### config.mk
export PLATFORM = asap7
export DESIGN_NAME = uart_tx_flat
export DESIGN_NICKNAME = d
export VERILOG_FILES = /design/src/rtl/uart_tx_if.sv /design/src/rtl/uart_tx.sv /design/src/flat_wrapper.sv
export SDC_FILE = /design/constraint.sdc
export NUM_CORES = 1
export LEC_CHECK = 0
export BUFFER_PORTS_ARGS = -buffer_cell BUFx2_ASAP7_75t_R
export CORE_UTILIZATION = 30
export CORNER = WC
export CTS_CLUSTER_DIAMETER = 50
export DETAILED_ROUTE_END_ITERATION = 12
export PLACE_DENSITY = 0.48
export SYNTH_ARGS = -nofsm -noshare
export SYNTH_HDL_FRONTEND = slang
export SYNTH_SLANG_ARGS = --single-unit
### constraint.sdc
# times in ps, capacitances in fF
create_clock -name clk -period 390 [get_ports clk]
set_clock_uncertainty 10 [all_clocks]
set_input_delay 39 -clock clk [delete_from_list [all_inputs] [get_ports clk]]
set_output_delay 39 -clock clk [all_outputs]
set_load 2 [all_outputs]
### src/rtl/uart_tx_if.sv
// ---------------------------------------------------------------------------
// uart_tx_if
//   Handshake bundle between a word producer and the UART transmitter.
//   Ports / signals:
//     tx_valid  producer -> tx   request to send tx_data
//     tx_data   producer -> tx   word to send (DATA_BIT_COUNT bits)
//     tx_ready  tx -> producer   transmitter idle and able to accept
//     tx_done   tx -> producer   1-cycle pulse when the last stop bit ends
//   Modports: master = word producer, slave = transmitter.
// ---------------------------------------------------------------------------
interface uart_tx_if #(
    parameter int DATA_BIT_COUNT = 8
);
    logic                      tx_valid;
    logic [DATA_BIT_COUNT-1:0] tx_data;
    logic                      tx_ready;
    logic                      tx_done;

    modport master (
        output tx_valid,
        output tx_data,
        input  tx_ready,
        input  tx_done
    );

    modport slave (
        input  tx_valid,
        input  tx_data,
        output tx_ready,
        output tx_done
    );
endinterface

### src/rtl/uart_tx.sv
// ---------------------------------------------------------------------------
// uart_tx
//   Serialises one parallel word per handshake into an asynchronous UART
//   frame: start bit (0), data LSB-first, optional parity, stop bit(s) (1).
//   The line idles high; one frame is in flight at a time.
//   Ports:
//     clk     input   sole clock, all logic on posedge
//     rst     input   asynchronous, active-high reset
//     bus     slave   tx_valid / tx_data / tx_ready / tx_done handshake
//     serial  output  registered UART line, idle 1
// ---------------------------------------------------------------------------
module uart_tx #(
    parameter int DATA_BIT_COUNT   = 8,
    parameter int PARITY_BIT_COUNT = 0,
    parameter bit PARITY_ODD       = 1'b0,
    parameter int STOP_BIT_COUNT   = 1,
    parameter int CLK_PER_BIT      = 8
) (
    input  logic     clk,
    input  logic     rst,
    uart_tx_if.slave bus,
    output logic     serial
);

    localparam int CLK_W = (CLK_PER_BIT > 1) ? $clog2(CLK_PER_BIT) : 1;
    localparam int BIT_W = $clog2(DATA_BIT_COUNT + 1);

    typedef enum logic [2:0] {
        IDLE   = 3'd0,
        START  = 3'd1,
        DATA   = 3'd2,
        PARITY = 3'd3,
        STOP   = 3'd4
    } state_t;

    state_t                    state, state_n;
    logic [CLK_W-1:0]          clock_count, clock_count_n;
    logic [BIT_W-1:0]          bit_count, bit_count_n;
    logic [DATA_BIT_COUNT-1:0] shift_reg, shift_reg_n;
    logic                      parity_bit, parity_bit_n;
    logic                      serial_n;
    logic                      done_q, done_n;
    logic                      bit_end;

    assign bit_end      = (clock_count == CLK_W'(CLK_PER_BIT - 1));
    assign bus.tx_ready = (state == IDLE);
    assign bus.tx_done  = done_q;

    always_ff @(posedge clk or posedge rst) begin
        if (rst) begin
            state       <= IDLE;
            clock_count <= '0;
            bit_count   <= '0;
            shift_reg   <= '0;
            parity_bit  <= 1'b0;
            serial      <= 1'b1;
            done_q      <= 1'b0;
        end else begin
            state       <= state_n;
            clock_count <= clock_count_n;
            bit_count   <= bit_count_n;
            shift_reg   <= shift_reg_n;
            parity_bit  <= parity_bit_n;
            serial      <= serial_n;
            done_q      <= done_n;
        end
    end

    // The value for the next bit period is registered onto serial on the
    // terminal-count edge of the current one, so the line has no comb path.
    // bit_count indexes data bits in DATA and stop bits in STOP.
    // The shift register moves right so shift_reg[0] is always the next bit.
    always_comb begin
        state_n       = state;
        clock_count_n = clock_count;
        bit_count_n   = bit_count;
        shift_reg_n   = shift_reg;
        parity_bit_n  = parity_bit;
        serial_n      = serial;
        done_n        = 1'b0;

        case (state)
            IDLE: begin
                serial_n      = 1'b1;
                clock_count_n = '0;
                bit_count_n   = '0;
                if (bus.tx_valid) begin
                    shift_reg_n  = bus.tx_data;
                    parity_bit_n = (^bus.tx_data) ^ PARITY_ODD;
                    serial_n     = 1'b0;
                    state_n      = START;
                end
            end

            START: begin
                if (bit_end) begin
                    clock_count_n = '0;
                    bit_count_n   = '0;
                    serial_n      = shift_reg[0];
                    shift_reg_n   = shift_reg >> 1;
                    state_n       = DATA;
                end else begin
                    clock_count_n = clock_count + CLK_W'(1);
                end
            end

            DATA: begin
                if (bit_end) begin
                    clock_count_n = '0;
                    if (bit_count == BIT_W'(DATA_BIT_COUNT - 1)) begin
                        bit_count_n = '0;
                        if (PARITY_BIT_COUNT == 1) begin
                            serial_n = parity_bit;
                            state_n  = PARITY;
                        end else begin
                            serial_n = 1'b1;
                            state_n  = STOP;
                        end
                    end else begin
                        bit_count_n = bit_count + BIT_W'(1);
                        serial_n    = shift_reg[0];
                        shift_reg_n = shift_reg >> 1;
                    end
                end else begin
                    clock_count_n = clock_count + CLK_W'(1);
                end
            end

            PARITY: begin
                if (bit_end) begin
                    clock_count_n = '0;
                    bit_count_n   = '0;
                    serial_n      = 1'b1;
                    state_n       = STOP;
                end else begin
                    clock_count_n = clock_count + CLK_W'(1);
                end
            end

            STOP: begin
                serial_n = 1'b1;
                if (bit_end) begin
                    clock_count_n = '0;
                    if (bit_count == BIT_W'(STOP_BIT_COUNT - 1)) begin
                        bit_count_n = '0;
                        done_n      = 1'b1;
                        state_n     = IDLE;
                    end else begin
                        bit_count_n = bit_count + BIT_W'(1);
                    end
                end else begin
                    clock_count_n = clock_count + CLK_W'(1);
                end
            end

            // Unused encodings recover to a quiet idle line.
            default: begin
                state_n       = IDLE;
                serial_n      = 1'b1;
                clock_count_n = '0;
                bit_count_n   = '0;
            end
        endcase
    end

endmodule
### src/flat_wrapper.sv
// flat-port wrapper written by rule: the top's interface ports become plain ports
module uart_tx_flat 
#(
    parameter int DATA_BIT_COUNT   = 8,
    parameter int PARITY_BIT_COUNT = 0,
    parameter bit PARITY_ODD       = 1'b0,
    parameter int STOP_BIT_COUNT   = 1,
    parameter int CLK_PER_BIT      = 8
)
  (clk, rst, serial, bus_tx_valid, bus_tx_data, bus_tx_ready, bus_tx_done);
  uart_tx_if #(.DATA_BIT_COUNT(DATA_BIT_COUNT)) bus_i ();
  input  logic clk;
  input  logic rst;
  output logic serial;
  input wire logic [$bits(bus_i.tx_valid)-1:0] bus_tx_valid;
  input wire logic [$bits(bus_i.tx_data)-1:0] bus_tx_data;
  output wire logic [$bits(bus_i.tx_ready)-1:0] bus_tx_ready;
  output wire logic [$bits(bus_i.tx_done)-1:0] bus_tx_done;
  assign bus_i.tx_valid = bus_tx_valid;
  assign bus_i.tx_data = bus_tx_data;
  assign bus_tx_ready = bus_i.tx_ready;
  assign bus_tx_done = bus_i.tx_done;
  uart_tx #(.DATA_BIT_COUNT(DATA_BIT_COUNT), .PARITY_BIT_COUNT(PARITY_BIT_COUNT), .PARITY_ODD(PARITY_ODD), .STOP_BIT_COUNT(STOP_BIT_COUNT), .CLK_PER_BIT(CLK_PER_BIT)) u_core (.clk(clk), .rst(rst), .bus(bus_i), .serial(serial));
endmodule
Word level (Yosys, flattened, before mapping)
Cells that the tools add are included.

cells by class
  mux-type cells = 30
  add/sub/neg operators = 2
  reductions and logical operators = 9
  eq/ne operators = 15

operators with widths
  operator             number
  $mux 8               4
  $mux 3               9
  $pmux 8 s3           1
  $mux 4               5
  $pmux 3 s5           1
  $ne 2x1->1 const B   7
  $pmux 4 s3           1
  $mux 1               8
  $reduce_and 7->1     1
  $eq 3x2->1 const B   2
  $eq 3x3->1 const B   2
  $reduce_and 3->1     2
  $reduce_and 5->1     1
  $add 4x1->4 const B  1
  $eq 4x3->1 const B   1
  $logic_not 4->1      1
  $ne 2x2->1 const B   2
  $pmux 1 s4           1
  $reduce_or 4->1      1
  $add 3x1->3 const B  1
  $eq 3x1->1 const B   1
  $logic_not 3->1      1
  $reduce_bool 3->1    1
  $reduce_or 2->1      1

storage, ports and cells
  flip-flop bits (word level) = 20
  output and inout bits = 3
  input port bits = 11
  word-level logic and storage cells = 62

Depth between registers and ports, before layout
Gate-level depths: netlist of run 1.

  depth after elaboration = 4
  depth in mapped cells = 7
  gate-level depth less buffers = 5

Worst setup path after synthesis of run 1
Ideal clock, no wire load.

  path type = register to register
  from = register u_core.bit_count[0]
  to = register u_core.shift_reg[7]
  buffers on the path = 2
  required time = 342.7 ps
  cell stages (with the launch flop) = 8
  arrival time = 376.4 ps
  clock period less this slack = 423.8 ps
  path slack = -33.8 ps
  library setup time = 37.3 ps
  path through = DFFASRHQNx1 > BUFx6f > OR3x1 > OA211x2 > OAI22x1 > BUFx6f > AOI21x1 > AOI21x1

between the ends
  cells in the longest elaborated chain, start to end = 3

ends and longest elaborated chain
  element                            RTL line        source
  from (decl)                        uart_tx.sv:38   logic [BIT_W-1:0] bit_count, bit_count_n;
  from (signal assigned)             uart_tx.sv:61   bit_count <= bit_count_n;
  $eq 4x3->1                         uart_tx.sv:110  if (bit_count == BIT_W'(DATA_BIT_COUNT - 1)) begin
  $ne 2x2->1 (no source line)        n/a
  $reduce_and 5->1 (no source line)  n/a
  to (signal assigned)               uart_tx.sv:62   shift_reg <= shift_reg_n;
  to (decl)                          uart_tx.sv:39   logic [DATA_BIT_COUNT-1:0] shift_reg, shift_reg_n;

Every way passes these cells.
A chain may end at the register's enable or synchronous reset.

Worst setup path in the final report of run 1
  from = register u_core.state[1]
  to = register u_core.shift_reg[7]

between the ends
  cells in the longest elaborated chain, start to end = 3
  elaborated cells between the ends (all ways) = 10
  those cells by class = eq/ne (6); mux (1); reduce/logical (3)

ends and longest elaborated chain
  element                                              RTL line       source
  from (decl)                                          uart_tx.sv:36  state_t state, state_n;
  from (signal assigned)                               uart_tx.sv:59  state <= state_n;
  $eq 3x2->1 (tied with other cells)                   uart_tx.sv:82  case (state)
  $ne 2x1->1 (no source line) (tied with other cells)  n/a
  $reduce_and 5->1 (no source line)                    n/a

Parallel ways exist; a longest one is shown, timed or not.

==> results_dict.tcl, run 1 <==
set metrics [dict create \
    outcome "finished clean" \
    hpwlAfterDp_um 232 \
    drt_first_pass_iters 2 \
    grt_pass1_wl_um 511 \
    endpoint_kind "flip-flop" \
    peakVddDrop_uv 2530 \
    fin_ws_ps 4.97 \
    setup_viol 0 \
    hold_ws_ps 6.20 \
    syn_inst 121 \
    fmax_ghz 2.60 \
    reg2regPathDepth 6 \
    crit_fanout 8 \
    clockBufferDepth 2 \
    fin_setup_tns_ps 0 \
    hold_viol 0 \
    hold_path_class "input pin to flip-flop" \
    path_clk_slew_ps 53 \
    arrival_ps 417 \
    wl_um 308 \
    core_area_um2 54.7 \
    clkPwrFrac_pct 6.4 \
    crit_chain "BUFx3 -> OA211x2 -> OAI22x1 -> BUFx6f -> AOI21x1 -> AOI21x1" \
    syn_avg_cell_area_um2 0.141 \
    synthToLayoutAreaGrowth_pct 32.4 \
    initialDrtViolationCount 26 \
    reg2reg_to "u_core.shift_reg[7]" \
    slew_headroom_pct 66.7 \
    cts-root-buf "BUFx2" \
    cts_buffers 3 \
    viasPerCell 5.30 \
    ioPinCount 14 \
    clk_latency_ps 69 \
    ant_nets 0 \
    seq_area_frac_synth_pct 44.4 \
    drcViolationCount 0 \
    grt_max_degree 17 \
    power_density_nw_per_um2 14000 \
    initial_core_util_pct 31.2 \
    drv_slew 0 \
    p_int_uw 195 \
    path_class "flip-flop to flip-flop" \
    drv_cap 0 \
    die_area_um2 91.1 \
    combPwrFrac_pct 63.5 \
    yosys_warnings 1 \
    wl_per_cell_um 1.33 \
    place_congestion 0.505 \
    slowest_delay_ps 128 \
    drive_gt1_share_pct 39.9 \
    finalCritPeriodShare_pct 98.7 \
    cts.sinks 20 \
    vias 1229 \
    r2r_start "u_core.state[1]" \
    portBuffers 13 \
    cp-endpoint "u_core.shift_reg[7]" \
    place_area_um2 21.2 \
    final_common_cell "BUFx2" \
    rsz0062_at_grt "yes" \
    synthDistinctLibCells 26 \
    startpoint_type "flip-flop" \
    slowest_stage "DFFASRHQNx1" \
    dp_slack_ps 1.02 \
    r2r_slack_ps 5 \
    diodes 0 \
    largest_register_ffs 8 \
    nNetsFinal 191 \
    overflow 0 \
    swShare_pct 38.3 \
    ys_ff_latch 20 \
    die_x_um 9.55 \
    final_area_um2 22.6 \
    synth.cell_area_um2 17.1 \
    cts_tree "done" \
    net-switching-power_uw 121 \
    cpMostUsedCell "AOI21x1" \
    grtUsageTotal_pct 4.48 \
    fp.dieH_um 9.55 \
    power_leakage_uw 0.233 \
    sequentialPowerShare_pct 30.1 \
    critPathRequiredTime_ps 422 \
    h-tree-depth 1 \
    grt_pass1_vias 1117 \
    worst_pin_slew_ps 107 \
    startpoint "u_core.state[1]" \
    min_period_ps 385 \
    final_cell_mix "BUFx2, DFFASRHQNx1, TIEHIx1" \
    row_count 27 \
]
[cells by family (layout without fill, tap and decap cells)]
kind of cell,after synthesis,after routing,share of synthesized area (%)
AO/OA/AOI/OAI,32,32,19.5
AND/OR/NAND/NOR,49,49,26.4
buffers and inverters,16,54,6.66
other,1,20,0.256
flip-flops,20,20,44.4
XOR/XNOR,3,3,2.82
[cells in the mapped netlist, drive strengths merged]
cell type | instances | area (um^2)
OA211 | 2 | 0.233
AO32 | 2 | 0.233
AOI21 | 3 | 0.350
AO21 | 12 | 1.05
OAI22 | 1 | 0.146
XNOR2 | 1 | 0.160
OR2 | 3 | 0.262
AND3 | 6 | 0.525
NOR2 | 11 | 0.962
BUF | 7 | 0.744
OR4 | 1 | 0.102
AND4 | 5 | 0.510
DFFASRHQN | 20 | 7.58
OA21 | 7 | 0.714
OAI21 | 3 | 0.350
OR3 | 4 | 0.350
AO22 | 2 | 0.262
TIEHI | 1 | 0.0437
AND2 | 6 | 0.525
XOR2 | 2 | 0.321
INV | 9 | 0.394
NAND2 | 12 | 1.11
NOR3 | 1 | 0.160
[layout make-up]
type / instances / area, um^2
Inverter: 9 / 0.408
Timing Repair Buffer: 42 / 3.47
Tie cell: 20 / 0.875
Tap cell: 54 / 1.57
Sequential cell: 20 / 7.58
Clock buffer: 3 / 0.219
Fill cell: 298 / 32.1
Multi-Input combinational cell: 84 / 8.50
[how the worst min path moves through the flow]
stage,startpoint,endpoint,depth (start not counted)
3_3_place_gp,rst,u_core.bit_count[0],2
3_5_place_dp,rst,u_core.bit_count[0],2
2_1_floorplan,bus_tx_data[7],u_core.shift_reg[7],2
6_report,bus_tx_data[7],u_core.shift_reg[7],4
5_1_grt,bus_tx_data[7],u_core.shift_reg[7],4
4_1_cts,bus_tx_data[7],u_core.shift_reg[7],4
[power groups by stage]
stage	Clock [uW]	Sequential (uW)	Combinational, uW
finish	20.4	95.3	201
global route	22.4	97.1	212
CTS	21.2	94.8	183
detailed placement	0	96.4	180
global placement	0	95.9	179
floorplan	0	97.5	167
[worst max-delay path, delay by kind of cell (launching register included)]
| kind | cells | cell delay [ps] |
|---|---|---|
| compound gates | 4 | 131 |
| flops | 1 | 128 |
| buf+inv | 2 | 88 |
[metal layers]
layer,wire length (um),global-route usage [%],vias to the layer above
M6,0,0,0
M2,137,11.0,676
M4,18,1.52,10
M5,11,1.58,0
M7,0,0,-
M1,-,-,504
M3,141,7.90,39
[timing repair]
item,CTS,global route
setup endpoints to repair,4,11
hold buffers,4,0
resized for setup,2,11
pin swaps,0,4
setup buffers,2,4
cloned,0,1
endpoints found under the hold margin,8,0
[per-stage QoR]
| stage | instances | power (uW) | utilization (%) |
|---|---|---|---|
| 6_report | 232 | 317 | 41.4 |
| 5_1_grt | 232 | 332 | 41.4 |
| 4_1_cts | 227 | 299 | 39.9 |
| 3_5_place_dp | 218 | 277 | 38.7 |
| 3_3_place_gp | 218 | 275 | 38.7 |
| 2_1_floorplan | 140 | 264 | - |
Power figures use the tool's default switching activity.
==> inputs of run 2 (changes only) <==
CORE_UTILIZATION = 50   (was 30)
PLACE_DENSITY = 0.77   (was 0.48)
==> run 2 against run 1 <==
Sequential power barely moved. Non-clock buffer count fell by 2. Cell count fell by 5.6%. Sequential share of layout area rose by 0.95 points. Die area fell by 32%. Critical endpoint is now u_core.bit_count[2].
==> results_dict.tcl, run 2 (synthesis results as in run 1) <==
set metrics [dict create \
    outcome "finished clean" \
    nFillCells 162 \
    diodes 0 \
    place_inst 206 \
    path_class "flip-flop to flip-flop" \
    wl_m2_um 109 \
    reg2regPathDepth 5 \
    core_area_um2 32.8 \
    drt_first_pass_iters 2 \
    crit_fanout 7 \
    clkPwrFrac_pct 7.2 \
    startpoint_type "flip-flop" \
    wl_m4_um 27 \
    clk_latency_ps 70 \
    setup_viol 0 \
    cts_tree "done" \
    die_x_um 7.85 \
    finalNonFillerCells 219 \
    swShare_pct 38.8 \
    peakVddDrop_uv 11000 \
    ioPinCount 14 \
    ant_nets 0 \
    vias 1279 \
    overflow 0 \
    drv_cap 0 \
    rsz0062_at_grt "yes" \
    portBuffers 13 \
    drv_slew 0 \
    place_congestion 0.523 \
    slowest_stage "DFFASRHQNx1" \
    arrival_ps 419 \
    nNetsFinal 189 \
    clockBufferDepth 2 \
    cts_buffers 3 \
    die_area_um2 61.5 \
    fp.dieH_um 7.85 \
    min_period_ps 386 \
    grtUsageTotal_pct 6.15 \
    fin_setup_tns_ps 0 \
    register_area_um2 7.58 \
    drive_gt1_share_pct 39.0 \
    multi_input_area_um2 8.40 \
    slowest_delay_ps 136 \
    largest_register_ffs 8 \
    viasPerCell 5.84 \
    sequentialPowerShare_pct 31.2 \
    hpwlAfterDp_um 230 \
    row_count 21 \
    wl_per_cell_um 1.40 \
    drcViolationCount 0 \
    final_cell_mix "BUFx2, DFFASRHQNx1, TIEHIx1" \
    grt_pass1_vias 1142 \
    path_clk_slew_ps 57 \
    endpoint_kind "flip-flop" \
    p_int_uw 187 \
    slew_headroom_pct 51.3 \
    power_density_nw_per_um2 13900 \
    r2r_slack_ps 4 \
    cp_num_buf_inv 1 \
    fin_ws_ps 4.44 \
    initialDrtViolationCount 9 \
    hold_path_class "input pin to asynchronous set/reset pin" \
    final_common_cell "BUFx2" \
    cts.sinks 20 \
    hold_ws_ps 9.76 \
    cts-root-buf "BUFx2" \
    net-switching-power_uw 119 \
    h-tree-depth 1 \
    grt_pass1_wl_um 476 \
    wl_um 306 \
    initial_core_util_pct 52.2 \
    final_util_pct 67.2 \
    combPwrFrac_pct 61.6 \
    cp_top_family "flip-flops" \
    crit_chain "AND2x2 -> BUFx2 -> AO32x1 -> AND4x1 -> AO21x1" \
    grt_max_degree 17 \
    finalCritPeriodShare_pct 98.9 \
    power_leakage_uw 0.224 \
    crit_cells 5 \
    r2r_start "u_core.state[1]" \
    fmax_ghz 2.59 \
    critPathRequiredTime_ps 423 \
    synthToLayoutAreaGrowth_pct 28.8 \
    reg2reg_to "u_core.bit_count[2]" \
    dp_slack_ps 4.76 \
    hold_viol 0 \
    worst_pin_slew_ps 156 \
    wl_m3_um 158 \
]
run 2: changes by cell type in the layout (fill, tap and decap cells not counted):
| cell | change |
|---|---|
| NAND2x2 | -2 |
| AO22x1 | -1 |
| BUFx2 | +1 |
| NAND2x1 | +2 |
| INVx3 | +1 |
| AO22x2 | +1 |
| BUFx3 | -2 |
| BUFx6f | -1 |
run 2: area by class of cell:
class	count	share of cell area [%]
inverters	9	1.86
tie cells	20	3.98
well taps	42	5.57
multi-input cells	84	38.2
repair buffers	40	14.6
clock buffers	3	0.994
flip-flops and latches	20	34.5
clock inverters	1	0.331
run 2: timing repair:
action / 4_1_cts / 5_1_grt
gates resized for setup: 1 / 7
hold buffers: 3 / 1
endpoints found under the setup margin: 3 / 7
setup buffers: 2 / 3
pin swaps: 0 / 2
endpoints found under the hold margin: 11 / 1
run 2: power by group through the flow:
stage | Sequential [uW] | Clock (uW) | Combinational, uW
5_1_grt | 96.7 | 24.1 | 196
3_5_place_dp | 97.1 | 0 | 178
6_report | 95.4 | 22.0 | 188
2_1_floorplan | 97.5 | 0 | 167
3_3_place_gp | 95.9 | 0 | 176
4_1_cts | 95.4 | 22.8 | 181
run 2: worst max-delay path by stage:
stage / end / start / slack [ps]
floorplan: u_core.shift_reg[7] / u_core.bit_count[0] / -34
global placement: u_core.bit_count[3] / u_core.state[0] / 11
detailed placement: u_core.bit_count[3] / u_core.state[0] / 5
CTS: u_core.bit_count[2] / u_core.state[2] / 1
global route: bus_tx_ready / u_core.state[2] / -3
finish: u_core.bit_count[2] / u_core.state[1] / 4
run 2: per-layer routing:
metal	track usage [%]	vias up	part of all wire, %
M7	0	-	0
M4	1.88	11	8.8
M5	2.23	0	3.3
M3	12.1	71	52
M1	-	501	-
M2	14.1	696	36
M6	0	0	0
run 2: per-stage QoR:
step / power (uW) / cell area (um^2)
2_1_floorplan: 264 / 17.9
3_3_place_gp: 272 / 20.8
3_5_place_dp: 275 / 20.8
4_1_cts: 299 / 21.5
5_1_grt: 317 / 22.0
6_report: 306 / 22.0
run 2: worst reg2reg max path: stages (launching register included):
cell	delay, ps
DFFASRHQNx1	136
AND2x2	53
BUFx2	32
AO32x1	52
AND4x1	51
AO21x1	25
==> inputs of run 3 (changes only) <==
clock period = 330 ps   (was 390 ps; I/O delays follow)
==> run 3 against run 2 <==
Critical path depth up 2. Cell count up 8.2%. Largest power group unchanged. Worst hold slack worse by 5.5 ps. The flow now finishes with violations (negative setup slack). Largest cell class unchanged. Clock power up 21%.
==> results_dict.tcl, run 3 (synthesis results as in run 1) <==
set metrics [dict create \
    hold_path_class "input pin to flip-flop" \
    clockBufferDepth 2 \
    initial_core_util_pct 52.2 \
    h-tree-depth 1 \
    p_int_uw 249 \
    reg2regPathDepth 7 \
    synthToLayoutAreaGrowth_pct 40.2 \
    slowest_delay_ps 113 \
    clk_latency_ps 71 \
    combPwrFrac_pct 65.7 \
    finalCritPeriodShare_pct 115 \
    multi_input_area_um2 8.73 \
    drive_gt1_share_pct 46.2 \
    final_area_um2 24.0 \
    path_class "flip-flop to flip-flop" \
    swShare_pct 38.4 \
    path_clk_slew_ps 59 \
    hold_end "u_core.shift_reg[0]" \
    sequentialPowerShare_pct 27.7 \
    drcViolationCount 0 \
    drt_first_pass_iters 3 \
    peakVddDrop_uv 15100 \
    critPathRequiredTime_ps 365 \
    reg2reg_to "u_core.shift_reg[7]" \
    die_area_um2 61.5 \
    r2r_start "u_core.state[0]" \
    fp.dieH_um 7.85 \
    cts_buffers 3 \
    rsz0062_at_grt "yes" \
    wl_m4_um 27 \
    core_area_um2 32.8 \
    register_area_um2 7.58 \
    wl_m2_um 123 \
    slowest_stage "DFFASRHQNx1" \
    net-switching-power_uw 155 \
    power_density_nw_per_um2 16900 \
    fmax_ghz 2.64 \
    cts-root-buf "BUFx2" \
    hpwlAfterDp_um 241 \
    nFillCells 158 \
    portBuffers 13 \
    clkPwrFrac_pct 6.6 \
    setup_viol 20 \
    finalNonFillerCells 237 \
    r2r_slack_ps -49 \
    whs_path_depth 3 \
    startpoint_type "flip-flop" \
    cts.sinks 20 \
    place_area_um2 21.9 \
    vias 1332 \
    final_util_pct 73.1 \
    hold_viol 0 \
    min_period_ps 379 \
    final_common_cell "BUFx2" \
    wl_m3_um 179 \
    place_inst 219 \
    crit_fanout 8 \
    initialDrtViolationCount 24 \
    grtUsageTotal_pct 7.11 \
    endpoint_kind "flip-flop" \
    drv_slew 0 \
    power_leakage_uw 0.269 \
    row_count 21 \
    diodes 0 \
    worstHoldStart "bus_tx_data[0]" \
    fin_ws_ps -48.9 \
    wl_per_cell_um 1.43 \
    final_cell_mix "BUFx2, DFFASRHQNx1, TIEHIx1" \
    cts_tree "done" \
    drv_cap 0 \
    viasPerCell 5.62 \
    die_x_um 7.85 \
    highest_layer "M5" \
    arrival_ps 414 \
    largest_register_ffs 8 \
    nNetsFinal 207 \
    wl_um 339 \
    outcome "finished, violations left" \
    overflow 0 \
    grt_pass1_vias 1277 \
    slew_headroom_pct 60.8 \
    crit_chain "BUFx3 -> XOR2x2 -> NAND2x2 -> OAI22x1 -> BUFx6f -> BUFx2 -> AOI21x1" \
    grt_max_degree 17 \
    violations "negative setup slack" \
    worst_pin_slew_ps 126 \
    fin_setup_tns_ps -736 \
    ioPinCount 14 \
    place_congestion 0.509 \
    ant_nets 0 \
    grt_pass1_wl_um 547 \
]
[run 3: area by class of cell]
type | instances | share of cell area (%)
multi-input combinational | 84 | 36.5
clock inverter | 1 | 0.304
clock buffer | 3 | 0.913
tie | 20 | 3.65
timing repair buffer | 58 | 20.2
sequential | 20 | 31.6
inverter | 9 | 1.70
tap | 42 | 5.11
[run 3: power by group through the flow]
stage / Combinational [uW] / Clock (uW) / Sequential (uW)
6_report: 266 / 26.6 / 112
5_1_grt: 275 / 28.8 / 114
4_1_cts: 260 / 27.1 / 112
3_5_place_dp: 229 / 0 / 113
3_3_place_gp: 224 / 0 / 113
2_1_floorplan: 200 / 0 / 115
[run 3: how the worst max path moves through the flow]
stage,to,cells past startpoint,slack (ps),from
detailed placement,u_core.shift_reg[7],6,-48,u_core.state[2]
CTS,u_core.shift_reg[7],7,-43,u_core.state[0]
finish,u_core.shift_reg[7],7,-49,u_core.state[0]
floorplan,u_core.shift_reg[7],7,-94,u_core.bit_count[0]
global route,u_core.shift_reg[7],7,-58,u_core.state[0]
global placement,u_core.shift_reg[7],6,-41,u_core.state[2]
[run 3: stage by stage]
step / hold WS (ps) / setup WS, ps / power (uW)
6_report: 4.27 / -48.9 / 405
5_1_grt: 0.0581 / -58.4 / 418
4_1_cts: 3.11 / -43.2 / 400
3_5_place_dp: 60.1 / -47.9 / 342
3_3_place_gp: 59.0 / -40.9 / 337
2_1_floorplan: 30.7 / -93.5 / 315
[run 3: worst max-delay path: cells and delay by family, from the launching register on]
family	cells	cell delay [ps]
XOR/XNOR	1	44
buffers and inverters	3	119
AND/OR/NAND/NOR	1	23
AO/OA/AOI/OAI	2	42
flip-flops	1	113
[run 3: timing repair]
item / CTS / global route
gates cloned: 1 / 0
hold buffers: 5 / 0
endpoints found under the hold margin: 10 / 0
setup buffers: 7 / 1
setup endpoints to repair: 20 / 20
resized for setup: 17 / 1
pin swaps: 8 / 0
[run 3: routing by layer]
| layer | GRT usage, % | up-vias |
|---|---|---|
| M7 | 0 | - |
| M6 | 0 | 0 |
| M5 | 1.66 | 0 |
| M4 | 2.15 | 15 |
| M3 | 15.4 | 60 |
| M2 | 15.5 | 720 |
| M1 | - | 537 |
